==> src/rtl/fb_pixel_writer.sv <==
// ----------------------------------------------------------------------------
// fb_pixel_writer
//
// Avalon-MM write master that places 16-bit RGB555 pixels into the SDRAM
// framebuffer shared with the VGA scan-out path. Two pixels share each 32-bit
// word, with the even-x pixel in bits [15:0]. The block accepts single pixel
// writes over a valid/ready handshake and runs a hardware full-frame fill.
//
// Parameters:
//   H_PIXELS           visible pixels per line (must be even)
//   V_PIXELS           visible lines
//
// Ports:
//   clk                system clock
//   rst_n              asynchronous active-low reset
//   fbAddr             framebuffer byte base address, bits [1:0] ignored
//   pix_valid          pixel request valid
//   pix_ready          block can accept a pixel this cycle (IDLE only)
//   pix_x / pix_y      pixel column / row
//   pix_color          RGB555 pixel, bit 15 stored but not displayed
//   clear_start        single-cycle full-frame fill request
//   clear_color        fill colour, sampled with clear_start
//   clear_busy         fill pending or running
//   drop_count         saturating count of out-of-range pixels dropped
//   master_address     word-aligned byte address
//   master_write       Avalon write request
//   master_writedata   write data
//   master_byteenable  byte lanes to write
//   master_waitrequest Avalon stall
// ----------------------------------------------------------------------------
module fb_pixel_writer #(
    parameter int H_PIXELS = 640,
    parameter int V_PIXELS = 480
) (
    input  logic        clk,
    input  logic        rst_n,
    input  logic [31:0] fbAddr,
    input  logic        pix_valid,
    output logic        pix_ready,
    input  logic [9:0]  pix_x,
    input  logic [8:0]  pix_y,
    input  logic [15:0] pix_color,
    input  logic        clear_start,
    input  logic [15:0] clear_color,
    output logic        clear_busy,
    output logic [15:0] drop_count,
    output logic [31:0] master_address,
    output logic        master_write,
    output logic [31:0] master_writedata,
    output logic [3:0]  master_byteenable,
    input  logic        master_waitrequest
);

    localparam int          N_WORDS  = H_PIXELS * V_PIXELS / 2;
    localparam logic [17:0] LAST_IDX = 18'(N_WORDS - 1);
    localparam logic [31:0] H_U      = 32'(H_PIXELS);
    localparam logic [31:0] V_U      = 32'(V_PIXELS);

    typedef enum logic [1:0] {
        IDLE,
        PIX_WR,
        CLEAR
    } state_t;

    state_t      state_q, state_d;
    logic [31:0] pixAddr_q, pixAddr_d;
    logic [15:0] pixColor_q, pixColor_d;
    logic [3:0]  pixBe_q, pixBe_d;
    logic [15:0] clearColor_q, clearColor_d;
    logic [31:0] clearBase_q, clearBase_d;
    logic        clearPending_q, clearPending_d;
    logic [17:0] idx_q, idx_d;
    logic [15:0] dropCount_q, dropCount_d;

    logic        pixAccept;
    logic        pixInRange;
    logic [31:0] pixIndex;
    logic [31:0] pixTarget;

    // Linear pixel index and the byte address it maps to; the multiply is by a
    // constant so it reduces to shifts and adds. The wrap at 2^32 is natural.
    assign pixAccept  = pix_valid && (state_q == IDLE);
    assign pixInRange = (32'(pix_x) < H_U) && (32'(pix_y) < V_U);
    assign pixIndex   = 32'(pix_y) * H_U + 32'(pix_x);
    assign pixTarget  = (fbAddr & ~32'h3) + (pixIndex << 1);

    // Next-state logic. A clear request seen outside CLEAR is latched with its
    // own base so a later fbAddr change cannot move the fill. A pixel accepted
    // in the same cycle as clear_start wins the bus first; the pending flag
    // then steers PIX_WR into CLEAR instead of back to IDLE.
    always_comb begin
        state_d        = state_q;
        pixAddr_d      = pixAddr_q;
        pixColor_d     = pixColor_q;
        pixBe_d        = pixBe_q;
        clearColor_d   = clearColor_q;
        clearBase_d    = clearBase_q;
        clearPending_d = clearPending_q;
        idx_d          = idx_q;
        dropCount_d    = dropCount_q;

        if (clear_start && (state_q != CLEAR)) begin
            clearColor_d   = clear_color;
            clearBase_d    = fbAddr & ~32'h3;
            clearPending_d = 1'b1;
        end

        case (state_q)
            IDLE: begin
                if (pixAccept && pixInRange) begin
                    pixAddr_d  = pixTarget & ~32'h3;
                    pixColor_d = pix_color;
                    pixBe_d    = pix_x[0] ? 4'b1100 : 4'b0011;
                    state_d    = PIX_WR;
                end else if (clear_start) begin
                    state_d = CLEAR;
                end
                if (pixAccept && !pixInRange && (dropCount_q != 16'hFFFF)) begin
                    dropCount_d = dropCount_q + 16'd1;
                end
            end
            PIX_WR: begin
                if (!master_waitrequest) begin
                    state_d = (clearPending_q || clear_start) ? CLEAR : IDLE;
                end
            end
            CLEAR: begin
                if (!master_waitrequest) begin
                    if (idx_q == LAST_IDX) begin
                        state_d        = IDLE;
                        clearPending_d = 1'b0;
                        idx_d          = 18'd0;
                    end else begin
                        idx_d = idx_q + 18'd1;
                    end
                end
            end
            default: begin
                state_d = IDLE;
            end
        endcase
    end

    // State and datapath registers; reset abandons any write or fill at once.
    always_ff @(posedge clk or negedge rst_n) begin
        if (!rst_n) begin
            state_q        <= IDLE;
            pixAddr_q      <= 32'd0;
            pixColor_q     <= 16'd0;
            pixBe_q        <= 4'd0;
            clearColor_q   <= 16'd0;
            clearBase_q    <= 32'd0;
            clearPending_q <= 1'b0;
            idx_q          <= 18'd0;
            dropCount_q    <= 16'd0;
        end else begin
            state_q        <= state_d;
            pixAddr_q      <= pixAddr_d;
            pixColor_q     <= pixColor_d;
            pixBe_q        <= pixBe_d;
            clearColor_q   <= clearColor_d;
            clearBase_q    <= clearBase_d;
            clearPending_q <= clearPending_d;
            idx_q          <= idx_d;
            dropCount_q    <= dropCount_d;
        end
    end

    // Bus outputs come only from registered state, so they hold steady across
    // a stall and pix_ready has no path from any input. IDLE drives zeros.
    always_comb begin
        master_write      = 1'b0;
        master_address    = 32'd0;
        master_writedata  = 32'd0;
        master_byteenable = 4'd0;
        case (state_q)
            PIX_WR: begin
                master_write      = 1'b1;
                master_address    = pixAddr_q;
                master_writedata  = {pixColor_q, pixColor_q};
                master_byteenable = pixBe_q;
            end
            CLEAR: begin
                master_write      = 1'b1;
                master_address    = clearBase_q + {12'd0, idx_q, 2'b00};
                master_writedata  = {clearColor_q, clearColor_q};
                master_byteenable = 4'b1111;
            end
            default: begin
                master_write = 1'b0;
            end
        endcase
    end

    assign pix_ready  = (state_q == IDLE);
    assign clear_busy = clearPending_q || (state_q == CLEAR);
    assign drop_count = dropCount_q;

endmodule

==> config.mk <==
export PLATFORM = asap7
export DESIGN_NAME = fb_pixel_writer
export DESIGN_NICKNAME = d
export VERILOG_FILES = /design/src/rtl/fb_pixel_writer.sv
export SDC_FILE = /design/constraint.sdc
export NUM_CORES = 1
export LEC_CHECK = 0
export BUFFER_PORTS_ARGS = -buffer_cell BUFx2_ASAP7_75t_R
export CAP_MARGIN = 20
export CELL_PAD_IN_SITES_DETAIL_PLACEMENT = 1
export CELL_PAD_IN_SITES_GLOBAL_PLACEMENT = 1
export CORE_UTILIZATION = 47
export CORNER = BC
export CTS_CLUSTER_SIZE = 28
export DETAILED_ROUTE_END_ITERATION = 7
export GPL_TIMING_DRIVEN = 0
export PLACE_DENSITY_LB_ADDON = 0.1
export SYNTH_ARGS = -nofsm -noshare
export SYNTH_HDL_FRONTEND = slang
export SYNTH_SLANG_ARGS = --single-unit
==> constraint.sdc <==
# times in ps, capacitances in fF
create_clock -name clk -period 670 [get_ports clk]
set_input_delay 134 -clock clk [delete_from_list [all_inputs] [get_ports clk]]
set_output_delay 134 -clock clk [all_outputs]
set_load 1 [all_outputs]
==> results.md, run 1 <==
- Pre-CTS WS: between 20 and 30 ps
- First-pass detailed-route iteration total: 4
- Synth cell types: 42
- CTS root buf: BUFx4
- Antenna viol nets, final: 0
- Antenna diodes: 0
- RSZ-0062 raised after global routing: no
- GRT Util Overall: 10.6%
- R2r endpoint: drop_count[14]
- Pleak: 90.9 nW
- Endpoint, Worst Hold: pixAddr_q[18]
- Largest net degree at the start of global routing: 56
- Starting Density: a little under half
- I/O pins: roughly 180
- Top cell type by total area after synthesis: DFFASRHQNx1
- Final min period: 590 ps
- Crit path max-delay cell type: DFFASRHQNx1
- YS warnings: 1
- Crit start category: flip-flop
- Post-Syn Area per Cell: ~0.14 um2
- Overflow after GRT: 0
- Cells after Synth: 969
- Avg WL per Cell: 2.22 um
- Skew final: 4.37 ps
- Critical path type: flip-flop to output pin
- Clk buf depth: 2
- First-pass GRT wire length: a little under 5000 um
- Vias per cell: about 7.1
- PnR worst setup slack: between 70 and 80 ps
- Synth area leaders: DFFASRHQNx1 (36%), XNOR2x2 (8.5%), AO21x1 (6.0%)
- CTS tree: done
- Max Fclk: 1690 MHz
- Post-CTS setup buffer count: 0
- Min-Delay Path Class: flip-flop to flip-flop
- Setup TNS Final: 0 ps
- Worst skew pair latency: about 63 ps
- Crit-path leading delay family: compound AO/OA/AOI/OAI gates
- Most frequent cells in the layout: BUFx2 (238), DFFASRHQNx1 (131), TIEHIx1 (131)
- Hold depth: 1
- Fin. Hold Viols: 0
- CTS resizes: 0
- Die Span Y: between 15 and 20 um
- Slew Limit Fails: 0
- Cell Pwr Density: 12400 nW/um2
- Hold Crit Start: pixAddr_q[18]
- Core ar.: roughly 290 um2
- Number of remaining DRC errors: 0
- WP buf/inv: 2
- Slew @ Worst Pin: around 110 ps
- CP cell instances: INVx1 > FAx1 > MAJx2 > MAJx2 > OA21x2 > OA21x2 > OR4x1 > AO21x1 > OA21x2 > OA21x2 > OR3x1 > OR3x1 > XNOR2x2 > OAI22x1 > BUFx2
- Worst path most repeated cell: OA21x2
- Via count: 10100
- Crit-path max FO: 7
- Die X: ~19 um
- Synthesized area: about 140 um2
- Period utilization: between 80 and 90%
- WHS: 41.4 ps
- CP max stage delay: around 51 ps
- DIE AREA: between 300 and 400 um2
- Max-cap violations: 0
- Register area share after synthesis: 36.0%
- Port Buffers: ~170
- Worst r2r src: state_q[1]
- TritonCTS Buffers: 17
- Slew Limit Headroom: roughly two thirds
- Layout area overhead: 20.0%
- Run status: completed
- WL final: roughly 3200 um
- Setup crit end kind: output pin
- Ratio of cells with drive above 1 in the final layout: 41.8%
- Maximum vdd drop: between 0.005 and 0.006 V
- Area share of the largest cell type after synthesis: around 36%
- Setup Viol. Count Final: 0
- Post-layout nets: ~1400
- Dpl hpwl: 2490 um
- Clock-pin slew on the worst setup and hold paths: about 11 ps
- Num Clock Sinks: approximately 130
- Slack of the worst reg-to-reg path: approximately 370 ps
- Cts hold-fix bufs: 0
- Initial DRC count: around 210
- Worst EP required: 536 ps
- Commonest non-fill, non-tap cell in the layout: BUFx2
- Routability cong.: 0.564
- Worst Path Arrival: 456 ps
- # rows: 63
- Seq cells post-synth: roughly 130
- Vias in the first global route: between 9000 and 10000
- Worst R2R Path Depth: 12
- H-tree Lvls: 4
[worst max path at each step]
| stage | startpoint | to | slack (ps) | cells past startpoint |
|---|---|---|---|---|
| floorplan | pix_y[3] | pixAddr_q[31] | 84 | 21 |
| global placement | pix_y[3] | pixAddr_q[21] | 35 | 23 |
| detailed placement | pix_y[3] | pixAddr_q[21] | 27 | 23 |
| CTS | idx_q[1] | master_address[31] | 79 | 15 |
| global route | pix_y[3] | pixAddr_q[21] | 62 | 23 |
| finish | idx_q[1] | master_address[31] | 80 | 15 |
[per-stage QoR]
step	instances	utilization, %	instance area (um2)	power (mW)
4_1_cts	1424	57.0	165	2.07
3_5_place_dp	1393	55.1	160	1.73
3_3_place_gp	1391	54.9	159	1.72
6_report	1424	57.0	165	2.06
2_1_floorplan	1100	-	144	1.48
5_1_grt	1424	57.0	165	2.13
[power breakdown]
| group | internal [mW] | leakage (nW) | switching, mW |
|---|---|---|---|
| clock | 0.213 | 5.05 | 0.123 |
| sequential | 0.460 | 15.3 | 0.126 |
| combinational | 0.638 | 70.5 | 0.495 |
[cells in the mapped netlist]
master	number
OAI21x1	21
AOI21x1	14
OA221x2	2
OR5x1	8
AO21x1	94
OAI22x1	33
OR3x1	27
OA211x2	6
XOR2x2	30
AO221x2	1
AO22x1	6
TIEHIx1	1
AO222x2	1
AND4x1	15
AND2x2	46
FAx1	10
OA21x2	33
OR4x1	10
AND5x1	2
OA22x2	5
NAND3x1	1
OA222x2	1
OR2x2	41
NAND2x1	37
INVx1	65
NOR3x1	2
AOI221x1	6
NAND2x2	1
AND3x1	26
BUFx6f	2
NOR2x1	77
TIELOx1	1
AND4x2	1
AO32x1	18
BUFx3	2
OA31x2	5
BUFx2	72
XNOR2x2	73
MAJx2	23
AO221x1	5
AOI211x1	14
DFFASRHQNx1	131
[logic make-up (layout without fill, tap and decap cells)]
| logic type | count (synthesis) | in the layout | share of synthesized area, % |
|---|---|---|---|
| buffers and inverters | 141 | 339 | 6.21 |
| other | 2 | 133 | 0.0635 |
| adder cells (fa/ha/maj) | 33 | 33 | 3.67 |
| XOR/XNOR | 103 | 103 | 12.0 |
| AO/OA/AOI/OAI | 265 | 265 | 22.7 |
| flip-flops | 131 | 131 | 36.0 |
| AND/OR/NAND/NOR | 294 | 294 | 19.4 |
[layout make-up]
type                       count  area (um2)
buffer                        76        5.72
clock buffer                  26        5.03
clock inverter                 5       0.423
fill                        2157         125
inverter                      65        2.84
multi-input combinational    695        79.5
sequential                   131        49.7
tap                          126        3.67
tie                          133        5.82
timing repair buffer         167        12.7
[layer usage]
layer  global-route usage [%]  vias to the layer above  wire, um
M1                          -                     3820         -
M2                       24.8                     5710      1250
M3                       21.4                      503      1540
M4                       2.89                       95       279
M5                       2.77                        0        99
M6                          0                        0         0
M7                          0                        -         0
[sequential cells by signal, summed over array words and instances, names as in the netlist]
name,cells
state_q,2
pixColor_q,16
drop_count,16
pixBe_q,2
idx_q,18
clearBase_q,30
clearColor_q,16
pixAddr_q,30
clearPending_q,1
No activity file was read; power rests on OpenSTA's default activity.
==> inputs of run 2 (changes only) <==
Settings changed: ABC_AREA set to 1, CORE_UTILIZATION 47 to 46.
==> results.md, run 2 <==
- Run status: completed
- Most frequent cells in the layout: BUFx2 (218), NOR2x1 (145), DFFASRHQNx1 (131), TIEHIx1 (131), INVx1 (128)
- Uppermost layer routed: M5
- Hold Crit Start: pixAddr_q[30]
- # rows: 63
- Post-layout nets: roughly 1400
- Area of the multi-input gates: 76.4 um2
- Setup TNS Final: 0 ps
- CTS root buf: BUFx4
- Comb pwr share: between 50 and 60%
- CP max stage delay: between 70 and 80 ps
- Sw Ratio: around two fifths
- Clk buf depth: 2
- Antenna diodes: 0
- Register Area: approximately 50 um2
- Commonest non-fill, non-tap cell in the layout: BUFx2
- Register area share after synthesis: roughly 37%
- Port Buffers: 170
- Cell Pwr Density: between 10000 and 15000 nW/um2
- Max Fclk: 1730 MHz
- Proportion of power drawn by the clock network: roughly 16%
- Core ar.: slightly below 300 um2
- Via count: 10000
- Top cell type by total area after synthesis: DFFASRHQNx1
- Post-synthesis adder-cell area fraction: 1.79%
- Biggest regs: clearBase_q x30, pixAddr_q x30, idx_q x18
- Crit-path max FO: 10
- Worst Path Arrival: just over 600 ps
- Fill cell count: 2149
- Starting Density: 46.7%
- Period utilization: 86.0%
- Dpl hpwl: about 2500 um
- Max-cap violations: 0
- Critical path type: input pin to flip-flop
- Top-count cell post-synth: NOR2x1
- Crit path max-delay cell type: FAx1
- CP cell instances: BUFx2 > XOR2x1 > AND2x2 > FAx1 > INVx1 > FAx1 > INVx1 > NAND3x2 > NOR3x1 > NAND2x1 > INVx1 > FAx1 > XOR2x2 > NOR2x1 > AND2x2 > INVx1 > OAI21x1 > BUFx6f > AND2x4 > AO21x1 > OAI21x1
- Detail Route M4 WL: roughly 270 um
- Post-CTS setup buffer count: 0
- RSZ-0062 raised after global routing: no
- Routability cong.: roughly 0.55
- P_int: around 1.2 mW
- Synth area leaders: DFFASRHQNx1 (37%), NOR2x1 (9.3%), XOR2x2 (8.0%)
- Seq cells post-synth: around 130
- Vias in the first global route: between 9000 and 10000
- Simple-Gate Fraction of Synth Area: between 20 and 25%
- CTS resizes: 0
- Die Span Y: around 19 um
- Crit-path leading delay family: adder cells
- DIE AREA: 368 um2
- Skew final: about 3.8 ps
- WP buf/inv: 6
- First-pass detailed-route iteration total: 4
- Synthesized area: between 100 and 150 um2
- Slew @ Worst Pin: about 130 ps
- Psw: between 0.8 and 0.9 mW
- Post-Syn Area per Cell: between 0.1 and 0.15 um2
- I/O pins: roughly 180
- Overflow after GRT: 0
- Largest family of logic cells by synthesized area: simple AND/OR/NAND/NOR gates
- CTS tree: done
- Worst R2R Path Depth: 12
- Setup Viol. Count Final: 0
- Slack of the worst reg-to-reg path: about 370 ps
- Initial DRC count: between 150 and 200
- Setup crit end kind: flip-flop
- Post-synth ARST share: 100%
- Maximum vdd drop: roughly 0.0037 V
- Synth cell types: 44
- Vias per cell: slightly below 7
- Clock-pin slew on the worst setup and hold paths: approximately 12 ps
- Crit start category: input pin
- Compound-cell area share of the yosys netlist: a little over a fifth
- Cts hold-fix bufs: 0
- TritonCTS Buffers: 17
- Worst EP required: slightly above 700 ps
- Hold depth: 1
- H-tree Lvls: 4
- Avg WL per Cell: around 2.2 um
- Worst skew pair latency: 64 ps
- First-pass GRT wire length: 4970 um
- Number of remaining DRC errors: 0
- Seq pwr share: approximately 28%
- Layout area overhead: 20.3%
- Most common library cells after synthesis: NOR2x1 (145), DFFASRHQNx1 (131), INVx1 (128)
- Routed wl M3: about 1600 um
- Worst r2r src: state_q[0]
- Die X: around 19 um
- WL final: ~3200 um
- Fin. Hold Viols: 0
- Largest net degree at the start of global routing: 47
- Pleak: around 87 nW
- DRT M2 WL: about 1200 um
- Worst path most repeated cell: INVx1
- Antenna viol nets, final: 0
- Most used DFF post-synth: DFFASRHQNx1
- Final min period: between 500 and 600 ps
- Post-synthesis xor/xnor area fraction: between 10% and 20%
- R2r endpoint: idx_q[15]
- Endpoint, Worst Hold: pixAddr_q[30]
- Slew Limit Fails: 0
- Ratio of cells with drive above 1 in the final layout: between 30% and 40%
- Cells after Synth: ~1000
- Num Clock Sinks: 131
- YS warnings: 1
- Area share of the largest cell type after synthesis: between 30% and 40%
- Total Power: just over 2 mW
- Min-Delay Path Class: flip-flop to flip-flop
- Slew Limit Headroom: between 60% and 70%
- GRT Util Overall: roughly a tenth
-- run 2: cell count changes after synthesis, moves of 26 or more --
cell,before,now
XNOR2x2,73,19
OR2x2,41,8
XOR2x2,30,68
INVx1,65,128
AO21x1,94,120
OR3x1,27,0
NOR2x1,77,145
-- run 2: layer usage --
layer | vias to the layer above | GRT usage, %
M7 | - | 0
M6 | 0 | 0
M5 | 0 | 2.41
M4 | 104 | 2.67
M3 | 522 | 22.3
M2 | 5651 | 24.6
M1 | 3761 | -
-- run 2: worst register-to-register path, stage by stage, from the launching register on --
cell and delay [ps]:
DFFASRHQNx1 55, INVx1 15, NOR2x1 14, AND3x1 26
NAND2x1 13, NOR2x1 13, NAND2x1 12, NOR2x1 16
AND3x1 27, AND3x1 21, AND3x1 24, AND3x1 26
XNOR2x2 23
-- run 2: power groups by stage --
stage / clock network (mW) / logic, mW / registers (mW)
final: 0.316 / 1.14 / 0.578
after global routing: 0.327 / 1.19 / 0.586
after CTS: 0.318 / 1.14 / 0.578
after detailed placement: 0 / 1.14 / 0.584
after global placement: 0 / 1.13 / 0.585
after floorplan: 0 / 0.883 / 0.569
-- run 2: area by class of cell --
| cell class | count | share of cell area, % |
|---|---|---|
| Tie cell | 133 | 3.56 |
| Inverter | 132 | 3.58 |
| Timing Repair Buffer | 172 | 7.99 |
| Sequential cell | 131 | 30.4 |
| Clock buffer | 21 | 2.56 |
| Multi-Input combinational cell | 698 | 46.8 |
| Tap cell | 126 | 2.25 |
| Clock inverter | 11 | 0.553 |
| Buffer | 51 | 2.35 |
-- run 2: cells by family (layout without fill, tap and decap cells) --
kind of cell / after synthesis / in the layout
other: 2 / 133
XOR/XNOR: 93 / 93
buffers and inverters: 183 / 387
AND/OR/NAND/NOR: 328 / 328
adder cells (fa/ha/maj): 13 / 13
flip-flops: 131 / 131
AO/OA/AOI/OAI: 264 / 264
-- run 2: stage by stage --
stage	hold slack, ps	util [%]	area (um2)	setup WS, ps	instances
floorplan	36.5	-	142	87.6	1145
global placement	39.3	54.1	158	41.8	1441
detailed placement	39.4	54.4	158	34.5	1443
CTS	39.6	56.1	163	96.0	1475
global route	40.3	56.1	163	78.9	1475
finish	39.4	56.1	163	93.6	1475
-- run 2: worst max-delay path by stage --
stage                         from            end  depth (start not counted)
after global placement    pix_y[3]  pixAddr_q[24]                         21
final                     pix_y[3]  pixAddr_q[24]                         21
after detailed placement  pix_y[3]  pixAddr_q[24]                         21
after floorplan           pix_y[3]  pixAddr_q[24]                         20
after CTS                 pix_y[3]  pixAddr_q[24]                         21
after global routing      pix_y[3]  pixAddr_q[24]                         21
==> inputs of run 3 (changes only) <==
Settings changed: CORE_UTILIZATION 46 to 41.
Clock period 670 ps to 470 ps, I/O delays scaled along.
==> results.md, run 3 (synthesized netlist as in run 2, its figures left out) <==
- Antenna diodes: 0
- DIE AREA: 408 um2
- Skew final: roughly 4.6 ps
- Cell Pwr Density: roughly 18000 nW/um2
- Max Fclk: 2190 MHz
- Critical path type: flip-flop to output pin
- TritonCTS Buffers: 17
- Run status: completed
- Final min period: between 400 and 500 ps
- Layout area overhead: 22.4%
- Clock-pin slew on the worst setup and hold paths: 10 ps
- GRT Util Overall: about a tenth
- Worst skew pair latency: roughly 63 ps
- Largest net degree at the start of global routing: 52
- Design area: about 170 um2
- H-tree Lvls: 4
- Maximum vdd drop: 0.00462 V
- RSZ-0062 raised after global routing: no
- Post-layout nets: approximately 1500
- Vias per cell: about 6.6
- DP Area: around 160 um2
- WP buf/inv: 3
- # rows: 67
- Die Span Y: slightly above 20 um
- Overflow after GRT: 0
- Crit start category: flip-flop
- Port Buffers: between 150 and 200
- First-pass GRT wire length: 5010 um
- CTS tree: done
- Number of remaining DRC errors: 0
- Avg WL per Cell: 2.17 um
- Commonest non-fill, non-tap cell in the layout: BUFx2
- Ratio of cells with drive above 1 in the final layout: about a third
- Initial DRC count: 130
- Cts hold-fix bufs: 0
- Routability cong.: 0.557
- Dpl hpwl: between 2000 and 3000 um
- Vias in the first global route: 9570
- Clk buf depth: 2
- Fin. Hold Viols: 0
- Slew @ Worst Pin: between 100 and 150 ps
- Max-cap violations: 0
- Most frequent cells in the layout: BUFx2 (220), NOR2x1 (145), DFFASRHQNx1 (131), TIEHIx1 (131), INVx1 (123)
- Crit-path leading delay family: compound AO/OA/AOI/OAI gates
- Worst Path Arrival: 362 ps
- Biggest regs: clearBase_q x30, pixAddr_q x30, idx_q x18
- Via count: ~10000
- CP cell instances: NOR2x1 > BUFx3 > AO21x1 > AO21x1 > AND2x2 > OAI21x1 > NOR2x1 > OA21x2 > NAND2x1 > AOI21x1 > INVx1 > OAI21x1 > AO21x1 > AOI21x1 > XOR2x2 > OAI21x1 > BUFx2
- CP max stage delay: between 40 and 50 ps
- Crit path max-delay cell type: DFFASRHQNx1
- Total Power: between 2 and 3 mW
- Worst EP required: roughly 380 ps
- I/O pins: between 150 and 200
- Setup Viol. Count Final: 0
- Num Clock Sinks: ~130
- Pleak: between 90 and 100 nW
- Min-Delay Path Class: input pin to async pin
- Slew Limit Fails: 0
- Layout Utilization: roughly 51%
- Setup crit end kind: output pin
- WL final: approximately 3300 um
- CTS root buf: BUFx4
- Starting Density: between 40% and 50%
- Dpl cells: 1451
- First-pass detailed-route iteration total: 4
- Non-filler instance count after layout: ~1500
- Period utilization: 97.1%
- Core ar.: ~330 um2
- Die X: between 20 and 25 um
- Antenna viol nets, final: 0
- Crit-path max FO: 3
- Slew Limit Headroom: 67.0%
## run 3: cell types whose count changed in the layout (fill, tap and decap cells not counted), sizes merged
cell	delta
INV	-9
BUF	+31
## run 3: final cells by class
cell class	instances	area [um2]
timing repair buffer	197	15.2
inverter	132	5.92
clock buffer	27	5.04
clock inverter	2	0.146
buffer	51	3.85
tap	134	3.91
multi-input combinational	698	76.7
sequential	131	49.7
tie	133	5.82
fill	2385	162
## run 3: path summary, 6_finish.rpt
path	startpoint	end	slack, ps	cells after the start
setup reg to reg	state_q[0]	idx_q[15]	171	12
hold / removal	rst_n	pixColor_q[2]	37	1
min in group clk	pixAddr_q[30]	pixAddr_q[30]	39	1
hold reg to reg	pixAddr_q[30]	pixAddr_q[30]	39	1
setup / recovery	clearBase_q[2]	master_address[19]	14	17
max in group asynchronous	rst_n	clearBase_q[11]	351	2
## run 3: timing repair
action / CTS / global route
cloned: 0 / 1
resized for setup: 5 / 6
setup buffers: 15 / 9
hold endpoints to repair: 0 / 0
setup endpoints to repair: 21 / 13
pin swaps: 8 / 10
## run 3: layer usage
layer	routed length (um)	GRT usage, %	vias to the layer above
M7	0	0	-
M6	0	0	0
M5	95	2.28	0
M4	248	2.46	92
M3	1580	20.0	458
M2	1340	23.0	5620
M1	-	-	3810
## run 3: metrics by stage
step / worst slack [ps] / setup TNS (ps) / hold WS (ps)
6_report: 13.7 / 0 / 36.8
5_1_grt: 0.0642 / 0 / 34.6
4_1_cts: 0.989 / 0 / 37.1
3_5_place_dp: -121 / -1372 / 38.2
3_3_place_gp: -116 / -1312 / 38.2
2_1_floorplan: -68.8 / -660 / 36.5
## run 3: report_power, final
group / switching [mW] / total (mW) / internal [mW]
Clock: 0.169 / 0.465 / 0.296
Combinational: 0.819 / 1.66 / 0.844
Sequential: 0.171 / 0.818 / 0.647
